## config.mk

```make
export PLATFORM = ihp-sg13g2
export DESIGN_NAME = dmem_mmio_ctrl
export DESIGN_NICKNAME = d
export VERILOG_FILES = /design/src/rtl/dmem_mmio_pkg.sv /design/src/rtl/dmem_mmio_ctrl_fifo.sv /design/src/rtl/dmem_mmio_ctrl.sv
export SDC_FILE = /design/constraint.sdc
export NUM_CORES = 1
export LEC_CHECK = 0
export ABC_AREA = 0
export ABC_CLOCK_PERIOD_IN_PS = 3700
export BUFFER_PORTS_ARGS = -buffer_cell sg13g2_buf_4
export CAP_MARGIN = 30
export CORE_UTILIZATION = 40
export DETAILED_ROUTE_END_ITERATION = 16
export PLACE_DENSITY = 0.68
export SYNTH_ARGS = -nofsm -noshare
export SYNTH_HDL_FRONTEND = slang
export SYNTH_SLANG_ARGS = --single-unit
```

## constraint.sdc

```tcl
create_clock -name clk -period 3.7 [get_ports clk]
set_input_delay 0.37 -clock clk [delete_from_list [all_inputs] [get_ports clk]]
set_output_delay 0.37 -clock clk [all_outputs]
set_load 0.05 [all_outputs]
```

## src/rtl/dmem_mmio_pkg.sv

```systemverilog
// Shared definitions for the data-memory / MMIO controller:
// FSM state encoding, MMIO register addresses and STATUS bit positions.
package dmem_mmio_pkg;

    typedef enum logic [1:0] {
        IDLE     = 2'd0,
        RD_WAIT  = 2'd1,
        TX_STALL = 2'd2
    } state_t;

    localparam logic [31:0] MMIO_TX_ADDR     = 32'h8000_0000;
    localparam logic [31:0] MMIO_STATUS_ADDR = 32'h8000_0004;
    localparam logic [31:0] MMIO_RX_ADDR     = 32'h8000_0008;

    localparam int unsigned STAT_TX_FULL    = 0;
    localparam int unsigned STAT_TX_EMPTY   = 1;
    localparam int unsigned STAT_RX_VALID   = 2;
    localparam int unsigned STAT_RX_OVERRUN = 3;

endpackage

```

## src/rtl/dmem_mmio_ctrl_fifo.sv

```systemverilog
// byte_fifo: power-of-two deep byte FIFO feeding the UART transmitter.
// Push is refused when full, pop is refused when empty; full/empty come
// from the registered occupancy count.
module byte_fifo
    import dmem_mmio_pkg::*;
#(
    parameter int unsigned DEPTH = 8
) (
    input  logic                       clk,
    input  logic                       Rst,
    input  logic                       push,
    input  logic                       pop,
    input  logic [7:0]                 din,
    output logic [7:0]                 dout,
    output logic                       full,
    output logic                       empty,
    output logic [$clog2(DEPTH):0]     count
);

    localparam int unsigned AW = $clog2(DEPTH);
    localparam int unsigned CW = AW + 1;

    logic [7:0]    mem [DEPTH];
    logic [AW-1:0] wr_ptr;
    logic [AW-1:0] rd_ptr;
    logic          push_ok;
    logic          pop_ok;

    assign full    = (count == CW'(DEPTH));
    assign empty   = (count == '0);
    assign push_ok = push && !full;
    assign pop_ok  = pop && !empty;
    assign dout    = mem[rd_ptr];

    // Pointer and occupancy update; pointers wrap naturally at DEPTH.
    always_ff @(posedge clk) begin
        if (Rst) begin
            wr_ptr <= '0;
            rd_ptr <= '0;
            count  <= '0;
        end else begin
            if (push_ok) wr_ptr <= wr_ptr + 1'b1;
            if (pop_ok)  rd_ptr <= rd_ptr + 1'b1;
            case ({push_ok, pop_ok})
                2'b10:   count <= count + 1'b1;
                2'b01:   count <= count - 1'b1;
                default: count <= count;
            endcase
        end
    end

    // Storage write; contents need no reset since count gates visibility.
    always_ff @(posedge clk) begin
        if (push_ok) mem[wr_ptr] <= din;
    end

endmodule

```

## src/rtl/dmem_mmio_ctrl.sv

```systemverilog
// dmem_mmio_ctrl: routes core loads/stores to a 1-cycle-latency data RAM
// or to memory-mapped UART registers (TX FIFO, STATUS, optional RX).
// Optional feature macro: MMIO_RX_EN (adds rx ports and RX data register).
module dmem_mmio_ctrl
    import dmem_mmio_pkg::*;
#(
    parameter int unsigned FIFO_DEPTH = 8,
    parameter int unsigned RAM_AW     = 12
) (
    input  logic              clk,
    input  logic              Rst,
    input  logic [3:0]        mem_en,
    input  logic [31:0]       mem_addr,
    input  logic [31:0]       mem_din,
    input  logic              mem_wea,
    input  logic              mem_rea,
    output logic [31:0]       mem_dout,
    output logic              mem_hold,
    output logic              ram_en,
    output logic [3:0]        ram_we,
    output logic [RAM_AW-1:0] ram_addr,
    output logic [31:0]       ram_din,
    input  logic [31:0]       ram_dout,
`ifdef MMIO_RX_EN
    input  logic [7:0]        rx_data,
    input  logic              rx_valid,
`endif
    output logic [7:0]        tx_data,
    output logic              tx_valid,
    input  logic              tx_ready
);

    localparam int unsigned CW = $clog2(FIFO_DEPTH) + 1;

    state_t        state;
    state_t        state_nx;
    logic          is_ram;
    logic          is_tx;
    logic          is_stat;
    logic          is_rx;
    logic          tx_write;
    logic          tx_push;
    logic          tx_pop;
    logic          tx_full;
    logic          tx_full_q;
    logic          tx_empty;
    logic [CW-1:0] tx_count;
    logic [31:0]   status;
    logic          stat_rd;
`ifdef MMIO_RX_EN
    logic [7:0]    rx_reg;
    logic          rx_flag;
    logic          rx_ovr;
    logic          rx_rd;
`endif

    assign is_ram   = !mem_addr[31];
    assign is_tx    = (mem_addr == MMIO_TX_ADDR);
    assign is_stat  = (mem_addr == MMIO_STATUS_ADDR);
    assign is_rx    = (mem_addr == MMIO_RX_ADDR);
    assign tx_write = mem_wea && is_tx && mem_en[0];
    assign ram_addr = mem_addr[RAM_AW+1:2];
    assign ram_din  = mem_din;
    // Stall decisions use the registered occupancy, so a pop in the same
    // cycle does not unblock a push until the next cycle.
    assign tx_full_q = (tx_count == CW'(FIFO_DEPTH));
    assign tx_valid  = !tx_empty && !Rst;
    assign tx_pop    = tx_valid && tx_ready;

    byte_fifo #(
        .DEPTH (FIFO_DEPTH)
    ) u_tx_fifo (
        .clk   (clk),
        .Rst   (Rst),
        .push  (tx_push),
        .pop   (tx_pop),
        .din   (mem_din[7:0]),
        .dout  (tx_data),
        .full  (tx_full),
        .empty (tx_empty),
        .count (tx_count)
    );

    // STATUS register image.
    always_comb begin
        status = '0;
        status[STAT_TX_FULL]  = tx_full;
        status[STAT_TX_EMPTY] = tx_empty;
`ifdef MMIO_RX_EN
        status[STAT_RX_VALID]   = rx_flag;
        status[STAT_RX_OVERRUN] = rx_ovr;
`endif
    end

    // FSM state register.
    always_ff @(posedge clk) begin
        if (Rst) state <= IDLE;
        else     state <= state_nx;
    end

    // FSM next-state logic.
    always_comb begin
        state_nx = state;
        case (state)
            IDLE: begin
                if (is_ram && mem_rea && !mem_wea) state_nx = RD_WAIT;
                else if (tx_write && tx_full_q)    state_nx = TX_STALL;
            end
            RD_WAIT:  state_nx = IDLE;
            TX_STALL: if (!tx_full_q) state_nx = IDLE;
            default:  state_nx = IDLE;
        endcase
    end

    // FSM outputs: RAM strobes, core hold/data, FIFO push, read side effects.
    always_comb begin
        mem_hold = 1'b0;
        mem_dout = '0;
        ram_en   = 1'b0;
        ram_we   = '0;
        tx_push  = 1'b0;
        stat_rd  = 1'b0;
`ifdef MMIO_RX_EN
        rx_rd    = 1'b0;
`endif
        case (state)
            IDLE: begin
                if (is_ram) begin
                    if (mem_wea) begin
                        ram_en = 1'b1;
                        ram_we = mem_en;
                    end else if (mem_rea) begin
                        ram_en   = 1'b1;
                        mem_hold = 1'b1;
                    end
                end else begin
                    if (tx_write) begin
                        if (tx_full_q) mem_hold = 1'b1;
                        else           tx_push  = 1'b1;
                    end
                    if (mem_rea && !mem_wea) begin
                        if (is_stat) begin
                            mem_dout = status;
                            stat_rd  = 1'b1;
                        end
`ifdef MMIO_RX_EN
                        if (is_rx) begin
                            mem_dout = {24'd0, rx_reg};
                            rx_rd    = 1'b1;
                        end
`else
                        if (is_rx) mem_dout = '0;
`endif
                    end
                end
            end
            RD_WAIT: mem_dout = ram_dout;
            TX_STALL: begin
                if (tx_full_q) mem_hold = 1'b1;
                else           tx_push  = 1'b1;
            end
            default: ;
        endcase
        // Reset overrides everything so an in-flight operation is dropped.
        if (Rst) begin
            mem_hold = 1'b0;
            mem_dout = '0;
            ram_en   = 1'b0;
            ram_we   = '0;
            tx_push  = 1'b0;
            stat_rd  = 1'b0;
`ifdef MMIO_RX_EN
            rx_rd    = 1'b0;
`endif
        end
    end

`ifdef MMIO_RX_EN
    // RX byte capture with valid/overrun flags; a new strobe beats a clear.
    always_ff @(posedge clk) begin
        if (Rst) begin
            rx_reg  <= '0;
            rx_flag <= 1'b0;
            rx_ovr  <= 1'b0;
        end else begin
            if (rx_valid) begin
                rx_reg  <= rx_data;
                rx_flag <= 1'b1;
            end else if (rx_rd) begin
                rx_flag <= 1'b0;
            end
            if (rx_valid && rx_flag) rx_ovr <= 1'b1;
            else if (stat_rd)        rx_ovr <= 1'b0;
        end
    end
`else
    // Without the RX block, STATUS reads have no side effect.
    logic stat_rd_unused;
    assign stat_rd_unused = stat_rd;
`endif

endmodule

```

# Yosys cells after proc, flatten, opt, wreduce, memory -nomap -nowiden
# Memories as Yosys holds them, arrays and structs flattened. A register that Yosys moved wholly into a read port is not among the register bits.
# Index checks and enable logic that the tools add are counted.
dict set report totals {
  register_bits 12
  mem_bits_rw 64
  elab_cells 73
  mem_count 1
}
# memory depth word_bits rd rd_ports_with_merged_regs write_ports line_no
set memory_table {}
lappend memory_table {u_tx_fifo.mem 8 8 1 1 1 dmem_mmio_ctrl_fifo.sv:23} ;# logic [7:0] mem [DEPTH];
dict set report op_classes {
  n_addsub 4
  n_eq_ne 10
  muxes 35
  reduce_logical 19
}
# operator count
set op_table {}
lappend op_table {{two-way mux 32 bit} 4}
lappend op_table {{equality test 32 bit, second input constant} 3}
lappend op_table {{case mux 32 bit (2 select lines)} 1}
lappend op_table {{two-way mux 1 bit} 16}
lappend op_table {{two-way mux 4 bit} 4}
lappend op_table {{logical AND 1 bit} 10}
lappend op_table {{two-way mux 2 bit} 4}
lappend op_table {{case mux 4 bit (2 select lines)} 1}
lappend op_table {{adder 3 x 1 -> 3 bit, second input constant} 2}
lappend op_table {{two-way mux 3 bit} 2}
lappend op_table {{logical NOT 1 bit} 5}
lappend op_table {{adder 4 x 1 -> 4 bit, second input constant} 1}
lappend op_table {{equality test 2 x 1 -> 1 bit, second input constant} 2}
lappend op_table {{equality test 2 bit, second input constant} 2}
lappend op_table {{equality test 4 bit, second input constant} 1}
lappend op_table {{logical NOT 4 bit} 1}
lappend op_table {{case mux 1 bit (2 select lines)} 2}
lappend op_table {{case mux 2 bit (2 select lines)} 1}
lappend op_table {{subtractor 4 x 1 -> 4 bit, second input constant} 1}
lappend op_table {{!= test 3 bit, second input constant} 1}
lappend op_table {{logical NOT 2 bit} 1}
lappend op_table {{!= test 2 bit, second input constant} 1}
lappend op_table {{AND reduction 2 bit} 1}
lappend op_table {{nonzero test 2 bit} 1}

# Depth between registers and ports, before layout
dict set report depth {
  word_depth 10
  ltp_mapped 9
}

# By module
# A second synthesis with hierarchy kept.
dict set report hier_totals {
  hier_cells 384
  area_unflattened_um2 7840.0
}
# module n_inst cells_each area_each_um2 seq_area_each_um2
set modules_own_cells {}
lappend modules_own_cells {byte_fifo 1 249 6560.8 3772.1}
lappend modules_own_cells {dmem_mmio_ctrl 1 135 1279.2 98.0}

# Least setup slack after synthesis
# OpenSTA, ideal clock, no wires.
dict set report synth_path {
  path_type {input to output}
  startpoint {in Rst}
  endpoint {out mem_dout[0]}
  t_arrival_ns 1.381
  t_required_ns 3.330
  setup_slack_ns 1.949
  path_stages 6
  cell_sequence {buf_2 inv_1 nand2_1 nor4_1 nand3_1 o21ai_1}
}
dict set report synth_via {
  elab_chain_len 1
}
# element line_no
set synth_lines {}
lappend synth_lines {{start: declaration} dmem_mmio_ctrl.sv:11} ;# input logic Rst,
lappend synth_lines {{two-way mux 32 bit} dmem_mmio_ctrl.sv:165} ;# if (Rst) begin
lappend synth_lines {{end: declaration} dmem_mmio_ctrl.sv:17} ;# output logic [31:0] mem_dout,
# No other way between the ends.

# Worst setup path in the final report
dict set report layout_path {
  startpoint {in mem_addr[22]}
  endpoint {mem u_tx_fifo.mem[5][2]}
}
dict set report layout_via {
  elab_chain_len 10
}
# element line_no
set layout_lines {}
lappend layout_lines {{start: declaration} dmem_mmio_ctrl.sv:13} ;# input logic [31:0] mem_addr,
lappend layout_lines {{equality test 32 bit} dmem_mmio_ctrl.sv:58} ;# assign is_tx = (mem_addr == MMIO_TX_ADDR);
lappend layout_lines {{logical AND 1 bit (2 in series)} dmem_mmio_ctrl.sv:61} ;# assign tx_write = mem_wea && is_tx && mem_en[0];
lappend layout_lines {{two-way mux 1 bit} dmem_mmio_ctrl.sv:137} ;# if (tx_write) begin
lappend layout_lines {{two-way mux 1 bit} dmem_mmio_ctrl.sv:128} ;# if (is_ram) begin
lappend layout_lines {{case mux 1 bit (2 select lines)} dmem_mmio_ctrl.sv:126} ;# case (state)
lappend layout_lines {{two-way mux 1 bit} dmem_mmio_ctrl.sv:165}
lappend layout_lines {{logical AND 1 bit} dmem_mmio_ctrl_fifo.sv:31} ;# assign push_ok = push && !full;
lappend layout_lines {{two-way mux 1 bit} dmem_mmio_ctrl_fifo.sv:54} ;# if (push_ok) mem[wr_ptr] <= din;
lappend layout_lines {{two-way mux 1 bit (implied by the code)} dmem_mmio_ctrl_fifo.sv:54}
lappend layout_lines {{end: declaration} dmem_mmio_ctrl_fifo.sv:23}
# No other way between the ends.

==> metrics.md <==
| Metric | Value |
|---|---|
| Status | complete, but fails checks |
| Failing checks | max-fanout violations |
| Detailed Routing Iterations Pass 1 | 4 |
| CTS sink cnt | 79 |
| Worst Skew | 0.00921 ns |
| Post-DR wirelength/cell | 28.6 um |
| Total routed wirelength | 16400 um |
| WHS | 0.233 ns |
| Post-layout net count | 677 |
| First-pass GRT wire length | 25000 um |
| Placed instance area | 10000 um2 |
| Crit Path Category | in2reg |
| Routability Congestion | 0.630 |
| Post-Syn Area | 7790 um2 |
| R2R Path End | u_tx_fifo.mem[3][3] |
| CTS Buf Count | 17 |
| Maximum clock rate | 0.490 GHz |
| Hold Path Depth | 2 |
| Mapped Cells | 385 |
| Synth warn | 1 |
| CP cell instances | buf_4 > nor4_1 > nand4_1 > nor4_2 > o21ai_1 > buf_1 > nor4_2 > mux2_1 |
| Clk root buf | buf_8 |
| XOR/XNOR Fraction of Synth Area | 1.12% |
| Register area share after synthesis | 49.7% |
| Fin. Hold Viols | 0 |
| CP peak stage delay | 0.52 ns |
| Max transition margin | 74.9% |
| Compound-Gate Fraction of Synth Area | 1.54% |
| Die Width | 175 um |
| Worst Setup End Kind | flip-flop |
| Fin crit share | 55.2% |
| R2R Setup Slk | 1.81 ns |
| Share of cells above drive strength 1 | 30.1% |
| Hold Path End | state[0] |
| Post-route cell area | 10800 um2 |
| Flops & latches, synth | 79 |
| Post-route ant nets | 0 |
| Starting Density | 41.1% |
| WP data required | 3.87 ns |
| P_leak | 605 nW |
| H-tree levels | 4 |
| Pins over their fanout limit | 1 |
| Filler cells | 956 |
| Io pins | 196 |
| Yosys cell types | 28 |
| # Taps | 0 |
| RSZ-0062 raised after global routing | false |
| Worst min-delay path class | in2reg |
| Post-CTS Setup Bufs | 0 |
| Reg clk slew, reported paths | 0.03 ns |
| Final HPWL DP | 13100 um |
| Final Max Slew Viols | 0 |
| CP max stage cell | nor4_2 |
| Post-synthesis simple-gate area fraction | 14.4% |
| Reg2reg path depth | 8 |
| Mux contribution to synthesized area | 24.6% |
| Largest family of logic cells by synthesized area | multiplexers |
| Via/cell ratio | 5.46 |
| Overall global routing resource usage | 7.37% |
| Cell mode on critical path | nor4_2 |
| TNS Setup | 0 ns |
| Post-route DRC violation count | 0 |
| Row count | 36 |
| Insertion delay to the later sink of the worst-skew pair | 0.29 ns |
| Crit path time final | 2.04 ns |
| Synth area leader | dfrbpq_1 |
| GRT overflow | 0 |
| Power per cell area | 208 nW/um2 |
| Data arrival time of the worst path | 2.21 ns |
| Clock tree from TritonCTS | done |
| Vias in the first global route | 3463 |
| Hold Startpoint | mem_addr[31] |
| Antenna violations before repair | 0 |
| Crit path launch type | primary input |
| Antenna Cells | 0 |
| Clock Path Buffers | 2 |
| Total number of vias | 3116 |
| Die H | 175 um |
| Worst-path maximum fanout | 8 |
| Die ar. | 30500 um2 |
| Reg2Reg Launch Point | u_tx_fifo.count[0] |
| CTS Hold Bufs | 0 |
| Post-cts resize count | 0 |
| Main area contributors after synthesis | dfrbpq_1 50%, mux2_1 17%, mux4_1 7.8% |
| Syn_area_per_cell | 20.2 um2 |
| Number of port buffers | 147 |
| Core Util, Final | 56.8% |
| Maximum vdd drop | 1.78 mV |
| Slew at the pin closest to its max-slew limit | 0.629 ns |
| Max-cap viol count | 0 |
| First DRT Iteration DRCs | 89 |
| Largest net degree at the start of global routing | 17 |
| Setup violators final | 0 |
| Core Footprint | 18900 um2 |
| Synth top area share | 49.7% |
| Syn-to-layout area delta | 38.3% |
| Final Power | 0.00224 W |
cell families (layout without fill, tap and decap cells):
group	count (synthesis)	in the layout
and+or+nand+nor	113	113
muxes	88	88
buffers and inverters	86	194
DFF	79	79
AOI/OAI and AO/OA	12	12
xor gates and xnor gates	6	6
other	1	79
worst max-delay path: cells and delay by family:
| kind | cells | cell delay [ns] |
|---|---|---|
| AND/OR/NAND/NOR | 4 | 1.07 |
| buffers and inverters | 2 | 0.27 |
| multiplexers | 1 | 0.27 |
| AO/OA/AOI/OAI | 1 | 0.23 |
placed cells by master (no fill, tap or decap):
cell type    n
a21o_1       2
a21oi_1      2
a22oi_1      2
and2_1      36
buf_1       20
buf_16      16
buf_4      147
buf_8        1
dfrbpq_1    79
inv_1       10
mux2_1      72
mux4_1      16
nand2_1     15
nand3_1      6
nand3b_1     2
nand4_1      4
nor2_1      16
nor2b_1      3
nor3_1       7
nor3_2       1
nor4_1       7
nor4_2       7
o21ai_1      6
or2_1        3
or3_1        3
or4_1        3
tiehi       79
xnor2_1      4
xor2_1       2
cells in the mapped netlist:
master     n
and2_1    36
nor2b_1    3
a22oi_1    2
buf_1     65
nand2_1   15
mux4_1    16
nor4_2     7
buf_4      7
o21ai_1    6
nand3b_1   2
inv_1      9
a21oi_1    2
or2_1      3
or3_1      3
buf_2      5
mux2_1    72
xor2_1     2
xnor2_1    4
nor2_1    16
nor3_1     7
a21o_1     2
or4_1      3
nand4_1    4
nand3_1    6
nor4_1     7
dfrbpq_1  79
nor3_2     1
tiehi      1
metrics by stage:
stage | cells | setup slack (ns)
floorplan | 463 | 1.95
global placement | 553 | 1.38
detailed placement | 553 | 1.35
CTS | 571 | 1.66
global route | 571 | 1.52
finish | 571 | 1.66
per-layer routing:
layer,up-vias,part of all wire (%),routed length (um),track usage (%)
Metal1,1666,-,-,-
Metal2,1407,54,8790,18.4
Metal3,43,44,7260,11.7
Metal4,0,1.9,307,0.104
Metal5,-,0,0,0
state kept, by name (all words and copies together), names as in the netlist, named ones only:
signal	cells
state	2
u_tx_fifo.rd_ptr	3
u_tx_fifo.wr_ptr	3
u_tx_fifo.count	4
u_tx_fifo.mem	64
power by group:
part / internal, W / total, W / switching [W]
clock: 0.000646 / 0.000912 / 0.000265
combinational: 0.0000765 / 0.000157 / 0.0000807
sequential: 0.00117 / 0.00117 / 0.00000448
layout make-up:
class                      count  area, um2  area share, %
clock inverter                 1       5.44         0.0505
inverter                       9       49.0          0.455
multi-input combinational    219       3240           30.1
tie                           79        573           5.32
timing repair buffer         167       2280           21.2
sequential                    79       3870           35.9
clock buffer                  17        749           6.96
how the worst max path moves through the flow:
stage | start | to | slack, ns | cells past startpoint
2_1_floorplan | Rst | mem_dout[0] | 1.95 | 6
3_3_place_gp | mem_addr[22] | u_tx_fifo.mem[5][5] | 1.38 | 8
3_5_place_dp | mem_addr[22] | u_tx_fifo.mem[5][1] | 1.35 | 8
4_1_cts | mem_addr[22] | u_tx_fifo.mem[5][5] | 1.66 | 8
5_1_grt | mem_addr[22] | u_tx_fifo.mem[5][2] | 1.52 | 8
6_report | mem_addr[22] | u_tx_fifo.mem[5][2] | 1.66 | 8
No activity file was read; power rests on OpenSTA's default activity.
